<file path="src/rtl/minimig_acfg_pkg.sv">
// Shared constants for the autoconfig chain: config-window register offsets,
// board type nibbles and the sequencer state encoding.
package minimig_acfg_pkg;

  localparam logic [8:0] ER_TYPE    = 9'h000;
  localparam logic [8:0] ER_SIZE    = 9'h002;
  localparam logic [8:0] ER_PROD_HI = 9'h004;
  localparam logic [8:0] ER_PROD_LO = 9'h006;
  localparam logic [8:0] ER_FLAGS   = 9'h008;
  localparam logic [8:0] ER_MANUF_0 = 9'h010;
  localparam logic [8:0] ER_MANUF_1 = 9'h012;
  localparam logic [8:0] ER_MANUF_2 = 9'h014;
  localparam logic [8:0] ER_MANUF_3 = 9'h016;
  localparam logic [8:0] EC_BASE_Z3 = 9'h044;
  localparam logic [8:0] EC_BASE_Z2 = 9'h048;
  localparam logic [8:0] EC_BASE_LO = 9'h04A;
  localparam logic [8:0] EC_SHUTUP  = 9'h04C;

  localparam logic [3:0] TYPE_Z2 = 4'hE;
  localparam logic [3:0] TYPE_Z3 = 4'hA;

  typedef enum logic [1:0] {S_INIT, S_CFG, S_DONE} acfg_state_e;

endpackage

</file>
<file path="src/rtl/minimig_acfg_next_board.sv">
// Priority encoder: lowest eligible slot index >= start_i, or NUM_BOARDS when
// no such slot exists (the "chain done" code).
module minimig_acfg_next_board
  import minimig_acfg_pkg::*;
#(
  parameter int NUM_BOARDS = 5,
  parameter int IDXW       = $clog2(NUM_BOARDS + 1)
) (
  input  logic [NUM_BOARDS-1:0] eligible_i,
  input  logic [IDXW-1:0]       start_i,
  output logic [IDXW-1:0]       next_o
);

  always_comb begin
    next_o = IDXW'(NUM_BOARDS);
    for (int i = NUM_BOARDS - 1; i >= 0; i--) begin
      if (eligible_i[i] && (i >= int'(start_i))) next_o = IDXW'(i);
    end
  end

endmodule

</file>
<file path="src/rtl/minimig_autoconfig_chain.sv">
// Zorro II/III autoconfig sequencer presenting NUM_BOARDS descriptor-driven boards
// one at a time. Optional Z2 A19..16 low-nibble base write: AUTOCONFIG_Z2_LOWNIB_EN.
module minimig_autoconfig_chain
  import minimig_acfg_pkg::*;
#(
  parameter int          NUM_BOARDS = 5,
  parameter logic [15:0] MANUF_ID   = 16'h07DB,
  parameter int          IDXW       = $clog2(NUM_BOARDS + 1)
) (
  input  logic                    clk,
  input  logic                    reset,
  input  logic                    clk7_en,
  input  logic [7:0]              address_in,
  input  logic [15:0]             data_in,
  output logic [15:0]             data_out,
  input  logic                    rd,
  input  logic                    hwr,
  input  logic                    lwr,
  input  logic                    sel,
  input  logic                    m68020,
  input  logic [NUM_BOARDS-1:0]   board_enable,
  input  logic [NUM_BOARDS-1:0]   board_z3,
  input  logic [3*NUM_BOARDS-1:0] board_size,
  input  logic [8*NUM_BOARDS-1:0] board_prod,
  output logic [NUM_BOARDS-1:0]   board_configured,
  output logic [NUM_BOARDS-1:0]   board_shutup,
  output logic [16*NUM_BOARDS-1:0] board_base,
  output logic [IDXW-1:0]         cur_board,
  output logic                    autoconfig_done
);

  localparam logic [IDXW-1:0] DONE_IDX = IDXW'(NUM_BOARDS);

  acfg_state_e              state_q, state_d;
  logic [IDXW-1:0]          curBoard_q, curBoard_d;
  logic [NUM_BOARDS-1:0]    eligible_q, eligible_d;
  logic [NUM_BOARDS-1:0]    configured_q, configured_d;
  logic [NUM_BOARDS-1:0]    shutup_q, shutup_d;
  logic [16*NUM_BOARDS-1:0] base_q, base_d;
  logic                     armed_q, armed_d;
`ifdef AUTOCONFIG_Z2_LOWNIB_EN
  logic [3:0]               pending_q, pending_d;
`endif

  logic [NUM_BOARDS-1:0] eligibleNow, encEligible;
  logic [IDXW-1:0]       encStart, nextIdx;
  logic [8:0]            offset;
  logic                  selZ3, chained, writeReq, fire, advance;
  logic [2:0]            selSize;
  logic [7:0]            selProd, wrByte;
  logic [3:0]            nib;
  logic                  unusedRd;

  assign unusedRd    = rd;
  assign offset      = {address_in, 1'b0};
  assign wrByte      = hwr ? data_in[15:8] : data_in[7:0];
  assign eligibleNow = board_enable & (~board_z3 | {NUM_BOARDS{m68020}});

  // One encoder serves both the initial search from slot 0 and every advance.
  assign encEligible = (state_q == S_INIT) ? eligibleNow : eligible_q;
  assign encStart    = (state_q == S_INIT) ? '0 : curBoard_q + IDXW'(1);
  assign chained     = (nextIdx != DONE_IDX);

  minimig_acfg_next_board #(
    .NUM_BOARDS(NUM_BOARDS),
    .IDXW      (IDXW)
  ) u_next (
    .eligible_i(encEligible),
    .start_i   (encStart),
    .next_o    (nextIdx)
  );

  always_comb begin
    selZ3   = 1'b0;
    selSize = '0;
    selProd = '0;
    for (int i = 0; i < NUM_BOARDS; i++) begin
      if (curBoard_q == IDXW'(i)) begin
        selZ3   = board_z3[i];
        selSize = board_size[3*i +: 3];
        selProd = board_prod[8*i +: 8];
      end
    end
  end

  always_comb begin
    nib = 4'hF;
    if (state_q == S_CFG) begin
      case (offset)
        ER_TYPE:    nib = selZ3 ? TYPE_Z3 : TYPE_Z2;
        ER_SIZE:    nib = {chained, selSize};
        ER_PROD_HI: nib = ~selProd[7:4];
        ER_PROD_LO: nib = ~selProd[3:0];
        ER_FLAGS:   nib = ~{selZ3, 3'b000};
        ER_MANUF_0: nib = ~MANUF_ID[15:12];
        ER_MANUF_1: nib = ~MANUF_ID[11:8];
        ER_MANUF_2: nib = ~MANUF_ID[7:4];
        ER_MANUF_3: nib = ~MANUF_ID[3:0];
        default:    nib = 4'hF;
      endcase
    end
  end

  assign data_out = sel ? {nib, 12'hFFF} : 16'h0000;

  // A write held across several bus cycles acts once; rearm when it goes away.
  assign writeReq = sel & (hwr | lwr);
  assign fire     = clk7_en & writeReq & armed_q;
  assign armed_d  = fire ? 1'b0 : (!writeReq ? 1'b1 : armed_q);

  always_comb begin
    state_d      = state_q;
    curBoard_d   = curBoard_q;
    eligible_d   = eligible_q;
    configured_d = configured_q;
    shutup_d     = shutup_q;
    base_d       = base_q;
    advance      = 1'b0;
`ifdef AUTOCONFIG_Z2_LOWNIB_EN
    pending_d    = pending_q;
`endif
    case (state_q)
      S_INIT: begin
        eligible_d = eligibleNow;
        curBoard_d = nextIdx;
        state_d    = (nextIdx == DONE_IDX) ? S_DONE : S_CFG;
      end
      S_CFG: begin
        if (fire) begin
          for (int i = 0; i < NUM_BOARDS; i++) begin
            if (curBoard_q == IDXW'(i)) begin
              if (offset == EC_BASE_Z2 && !selZ3) begin
`ifdef AUTOCONFIG_Z2_LOWNIB_EN
                base_d[16*i +: 8] = {wrByte[7:4], pending_q};
`else
                base_d[16*i +: 8] = wrByte;
`endif
                configured_d[i] = 1'b1;
                advance         = 1'b1;
              end else if (offset == EC_BASE_Z3 && selZ3) begin
                base_d[16*i +: 16] = data_in;
                configured_d[i]    = 1'b1;
                advance            = 1'b1;
              end else if (offset == EC_SHUTUP) begin
                shutup_d[i] = 1'b1;
                advance     = 1'b1;
`ifdef AUTOCONFIG_Z2_LOWNIB_EN
              end else if (offset == EC_BASE_LO && !selZ3) begin
                pending_d = wrByte[7:4];
`endif
              end
            end
          end
          if (advance) begin
            curBoard_d = nextIdx;
            if (nextIdx == DONE_IDX) state_d = S_DONE;
`ifdef AUTOCONFIG_Z2_LOWNIB_EN
            pending_d = 4'h0;
`endif
          end
        end
      end
      default: begin
      end
    endcase
  end

  always_ff @(posedge clk or posedge reset) begin
    if (reset) begin
      state_q      <= S_INIT;
      curBoard_q   <= '0;
      eligible_q   <= '0;
      configured_q <= '0;
      shutup_q     <= '0;
      base_q       <= '0;
      armed_q      <= 1'b1;
`ifdef AUTOCONFIG_Z2_LOWNIB_EN
      pending_q    <= 4'h0;
`endif
    end else begin
      state_q      <= state_d;
      curBoard_q   <= curBoard_d;
      eligible_q   <= eligible_d;
      configured_q <= configured_d;
      shutup_q     <= shutup_d;
      base_q       <= base_d;
      armed_q      <= armed_d;
`ifdef AUTOCONFIG_Z2_LOWNIB_EN
      pending_q    <= pending_d;
`endif
    end
  end

  assign board_configured = configured_q;
  assign board_shutup     = shutup_q;
  assign board_base       = base_q;
  assign cur_board        = curBoard_q;
  assign autoconfig_done  = (state_q == S_DONE);

endmodule

</file>
<file path="config.mk">
export PLATFORM = ihp-sg13g2
export DESIGN_NAME = minimig_autoconfig_chain
export DESIGN_NICKNAME = d
export VERILOG_FILES = /design/src/rtl/minimig_acfg_pkg.sv /design/src/rtl/minimig_acfg_next_board.sv /design/src/rtl/minimig_autoconfig_chain.sv
export SDC_FILE = /design/constraint.sdc
export NUM_CORES = 1
export LEC_CHECK = 0
export BUFFER_PORTS_ARGS = -buffer_cell sg13g2_buf_2
export CORE_ASPECT_RATIO = 1.25
export CORE_MARGIN = 22
export CORE_UTILIZATION = 55
export DETAILED_ROUTE_END_ITERATION = 10
export PLACE_DENSITY = 0.95
export SLEW_MARGIN = 10
export SYNTH_ARGS = -nofsm -noshare
export SYNTH_HDL_FRONTEND = slang
export SYNTH_SLANG_ARGS = --single-unit
</file>
<file path="constraint.sdc">
create_clock -name clk -period 4.16 [get_ports clk]
set_input_delay 0.208 -clock clk [delete_from_list [all_inputs] [get_ports clk]]
set_output_delay 0.208 -clock clk [all_outputs]
set_load 0.03 [all_outputs]
</file>
; After elaboration in Yosys (flattened, before gate mapping)
; Cells that the tools add are included.
[op_classes]
addsub = 1
magnitude_cmp = 5
eq_ne = 22
n_mux = 73
n_bitwise = 12
n_reduce_logical = 30
[ops]
columns = operator, count
row1 = $mux W8, 16
row2 = $mux W3, 13
row3 = $mux W1, 34
row4 = $pmux W4 S8, 1
row5 = $reduce_and A6 Y1, 5
row6 = $reduce_and A5 Y1, 5
row7 = $eq A8 B4 Y1 const B, 3
row8 = $eq A8 B6 Y1 const B, 3
row9 = $reduce_and A4 Y1, 6
row10 = $eq A8 B2 Y1 const B, 2
row11 = $mux W16, 1
row12 = $not A4 Y4, 3
row13 = $logic_not A9 Y1, 1
row14 = $eq A8 B1 Y1 const B, 1
row15 = $eq A8 B3 Y1 const B, 1
row16 = $mux W2, 4
row17 = $logic_and A1 B1 Y1, 7
row18 = $eq A3 B2 Y1 const B, 2
row19 = $eq A3 B3 Y1 const B, 2
row20 = $ge A1 B3 Y1 const A, 2
row21 = $ge A2 B3 Y1 const A, 2
row22 = $ne A2 B1 Y1 const B, 3
row23 = $pmux W3 S2, 1
row24 = $and A5 B5 Y5, 1
row25 = other kinds (20), 24
[totals]
ff_bits = 101
in_bits = 97
elab_cells = 167

; Logic depth before layout (Yosys ltp)
[depth]
depth_word = 33
depth_mapped = 8

; Cells and area by module
; From an unflattened synthesis, not the netlist that was laid out.
[unflattened]
hier_cells = 442
area_unflattened_um2 = 9113.2
[by_module_without_submodules]
columns = module, instances, cells_each, area_per_inst_um2, seq_area_each_um2
row1 = minimig_autoconfig_chain, 1, 425, 8966.4, 4947.9
row2 = minimig_acfg_next_board, 1, 17, 146.9, 0.0

; Least setup slack after synthesis
; No wires, ideal clock.
[synth_path]
path_type = reg2out
start = register curBoard_q[1] (netlist: cur_board[1])
end = output data_out[14]
t_arrival_ns = 1.499
required_ns = 3.952
slack_ns = 2.453
stages_incl_launch_ff = 8
cell_sequence = dfrbpq_1 buf_2 buf_1 mux4_1 nand2b_1 nand3_1 and3_1 a221oi_1
[synth_via]
elab_chain_cells = 10
elab_cells_between_ends = 26
cone_classes = eq/ne: 4 / mux: 19 / bitwise: 2 / reduce/logical: 1
[synth_lines]
columns = item, line
row1 = "start, declared", minimig_autoconfig_chain.sv:35  ; logic [IDXW-1:0] curBoard_q, curBoard_d;
row2 = "start signal, assigned", minimig_autoconfig_chain.sv:182  ; curBoard_q <= curBoard_d;
row3 = $logic_not A3 Y1, minimig_autoconfig_chain.sv:78  ; if (curBoard_q == IDXW'(i)) begin
row4 = $mux W1 / $mux W8 (equally long branches) (5 in series), minimig_autoconfig_chain.sv:78
row5 = $mux W3 (tied with other cells), minimig_autoconfig_chain.sv:90  ; ER_TYPE: nib = selZ3 ? TYPE_Z3 : TYPE_Z2;
row6 = $pmux W4 S8 (*), minimig_autoconfig_chain.sv:89  ; case (offset)
row7 = $mux W4 (*), minimig_autoconfig_chain.sv:88  ; if (state_q == S_CFG) begin
row8 = $mux W16 (*), minimig_autoconfig_chain.sv:104  ; assign data_out = sel ? {nib, 12'hFFF} : 16'h0000;
row9 = "end, declared", minimig_autoconfig_chain.sv:15  ; output logic [15:0] data_out,
; Every way passes the cells marked *; elsewhere a longest branch is shown, timed or not.

; Worst setup path after layout
; Ends and elaborated chain as after synthesis.

==> results.sh <==
export IMPL_cp_common_cell="buf_1"
export IMPL_syn_nets=544
export IMPL_routed_via_count=4548
export IMPL_synthXorXnorAreaFrac_pct=0
export IMPL_drv_fanout=1
export IMPL_fin_nets=765
export IMPL_arrival_ns=2.06
export IMPL_clk_path_buf_depth=2
export IMPL_via_per_inst=6.72
export IMPL_cts_sinks=101
export IMPL_crit_family="buffers and inverters"
export IMPL_grt_max_degree=17
export IMPL_clk_latency_ns=0.29
export IMPL_postCtsSetupRepairBufs=0
export IMPL_slowest_delay_ns=0.25
export IMPL_path_buf_inv=4
export IMPL_first_iter_violations=342
export IMPL_cp_slowest_cell="buf_1"
export IMPL_wl_metal4_um=1130
export IMPL_gp_congestion=0.657
export IMPL_die_area_um2=30300
export IMPL_synth_comb_area_leader="multiplexers"
export IMPL_fin_hold_ws_ns=0.0977
export IMPL_rows=38
export IMPL_h_tree_depth=4
export IMPL_cts_tree="built"
export IMPL_syn_mean_instance_area_um2=20.8
export IMPL_leakage_nw=402
export IMPL_antenna_found_initial=0
export IMPL_hpwl_um=20300
export IMPL_antenna_left=0
export IMPL_taps=0
export IMPL_wl_metal3_um=11300
export IMPL_grt_pass1_vias=4652
export IMPL_dr_pass1_iters=4
export IMPL_core_um2=16600
export IMPL_io_pins=207
export IMPL_root_buffer="buf_8"
export IMPL_fp_dieH_um=189
export IMPL_finalPower_mw=2.28
export IMPL_ctsHoldBuffers=0
export IMPL_tightest_slew_ns=0.791
export IMPL_fin_crit_sh_pct=54.4
export IMPL_cts_resized=0
export IMPL_maxSlewViolCount=0
export IMPL_max_freq_ghz=0.442
export IMPL_fin_area_um2=11800
export IMPL_wl_metal2_um=13200
export IMPL_regArea_um2=4950
export IMPL_dpl_instance_area_um2=11000
export IMPL_die_x_um=160
export IMPL_p_per_area_nw_per_um2=193
export IMPL_synth_cells=447
export IMPL_peakVddDrop_mv=4.82
export IMPL_path_max_fanout=7
export IMPL_n_fill_cell=682
export IMPL_slew_headroom_pct=68.4
export IMPL_ys_ff_latch=101
export IMPL_routed_wl_um=25600
export IMPL_clk_pin_slew_ns=0.03
export IMPL_detail_route_drc_violations=0
export IMPL_synth_area_um2=9280
export IMPL_numCtsBuffers=17
export IMPL_failed_checks="fanout limit"
export IMPL_areaGrowthSynthToFinish_pct=27.2
export IMPL_crit_required_ns=3.95
export IMPL_start_util_pct=55.9
export IMPL_post_drt_wl_per_cell_um=37.8
export IMPL_critPathKind="reg -> out"
export IMPL_yosysWarningCount=1
export IMPL_synth_compound_area_share_pct=6.08
export IMPL_cp_start_kind="flip-flop"
export IMPL_grt_pass1_wl_um=37500
export IMPL_yosys_area_share_simple_pct=13.2
export IMPL_io_buffers=205
export IMPL_grt_setup_unrepaired="no"
export IMPL_status="complete, but fails checks"
export IMPL_min_period_ns=2.26
export IMPL_drv_cap=0
export IMPL_hold_viol=0
export IMPL_hp_class="in -> reg"
export IMPL_grt_usage_pct=11.3
export IMPL_cp_end_kind="primary output"
export IMPL_drive_above_1_share_pct=35.6
export IMPL_multi_input_area_um2=3880
export IMPL_path_cells="buf_1 > buf_1 > buf_1 > mux2_1 > a22oi_1 > or2_1 > nand4_1 > and3_1 > a221oi_1 > buf_2"
export IMPL_tns_ns=0
export IMPL_ys_types=33
export IMPL_grt_overflow=0
export IMPL_diodes=0
export IMPL_ys_seq_area_share_pct=53.3
export IMPL_setup_violations_final=0
export IMPL_synth_mux_area_share_pct=22.5
export IMPL_finClkSkew_ns=0.00490
[sequential cells by signal, indices dropped and copies added (netlist names)]
signal	cells
armed_q	1
state_q	2
cur_board	3
eligible_q	5
board_base	80
board_shutup	5
board_configured	5
[through the flow]
stage	instances	utilization [%]	setup WS, ns
3_5_place_dp	649	66.2	2.05
4_1_cts	677	71.1	1.90
6_report	677	71.1	1.90
2_1_floorplan	447	-	2.01
3_3_place_gp	649	66.2	2.11
5_1_grt	677	71.1	1.77
[Yosys cell counts, drive strengths merged]
cell    instances  area share, %
mux2          108             21
dfrbpq        101             53
buf            40            4.4
nand2          33            2.7
nor2           21            1.6
nand2b         18            1.8
nand3          18            1.8
o21ai          16            1.6
a21oi          13            1.3
a22oi          13            1.5
a21o            8            1.1
nor2b           8           0.82
or2             8           0.78
inv             7           0.41
nor3            7           0.76
a221oi          4           0.63
and2            4           0.39
nand4           4           0.47
nor4            4           0.82
and3            3           0.41
mux4            3            1.2
or3             2           0.27
or4             2           0.31
and4            1           0.16
nand3b          1           0.14
[where the power goes]
| part | internal, mW | switching, mW |
|---|---|---|
| Sequential | 1.30 | 0.000163 |
| Clock | 0.583 | 0.292 |
| Combinational | 0.0441 | 0.0569 |
| Total | 1.93 | 0.349 |
[metal layers]
layer   vias to the layer above  global-route usage [%]  share of wire [%]
Metal1                     2117                       -                  -
Metal2                     2240                    29.5                 51
Metal3                      189                    17.1                 44
Metal4                        2                  0.0450                4.4
Metal5                        -                       0              0.059
[layout make-up]
class	instances	share of cell area (%)
clock buffer	17	6.35
sequential	101	41.9
timing repair buffer	242	18.0
clock inverter	11	0.507
inverter	7	0.323
multi-input combinational	299	32.9
[cell usage in the layout, fill, tap and decap left out]
cell type and n:
nor3_2 1, nor4_2 3, or3_1 2, buf_16 16
nor2b_1 7, dfrbpq_1 101, nand2b_1 18, nor2b_2 1
nor4_1 1, mux2_2 10, mux4_1 3, mux2_1 98
a221oi_1 4, a22oi_1 13, o21ai_1 16, nand3b_1 1
nand2_2 4, nor3_1 6, nand3_1 18, or2_1 8
nand4_1 4, or4_1 2, nor2_1 21, and2_1 4
and3_1 3, a21oi_1 13, buf_2 205, buf_1 37
and4_1 1, buf_8 1, nand2_1 29, a21o_1 8
inv_1 18
[final timing paths]
path / startpoint / end / slack, ns / depth (start not counted)
worst max register to register: cur_board[0] / board_base[74] / 2.03 / 6
min in group asynchronous: reset / board_base[20] / 0.25 / 2
worst max-delay path: cur_board[1] / data_out[14] / 1.90 / 10
worst min-delay path: clk7_en / armed_q / 0.1 / 3
worst min register to register: board_shutup[2] / board_shutup[2] / 0.28 / 1
max in group asynchronous: reset / board_base[41] / 2.71 / 7
[worst register-to-register path, stage delays in order, from the launching register on]
cell	delay (ns)
dfrbpq_1	0.23
nor2_1	0.22
buf_1	0.23
a22oi_1	0.18
and2_1	0.20
nor3_1	0.65
mux2_1	0.30
[kinds of logic after synthesis]
logic type,count (synthesis)
AO/OA/AOI/OAI,54
AND/OR/NAND/NOR,134
flip-flops,101
multiplexers,111
buffers and inverters,47
No activity file was read; power rests on OpenSTA's default activity.
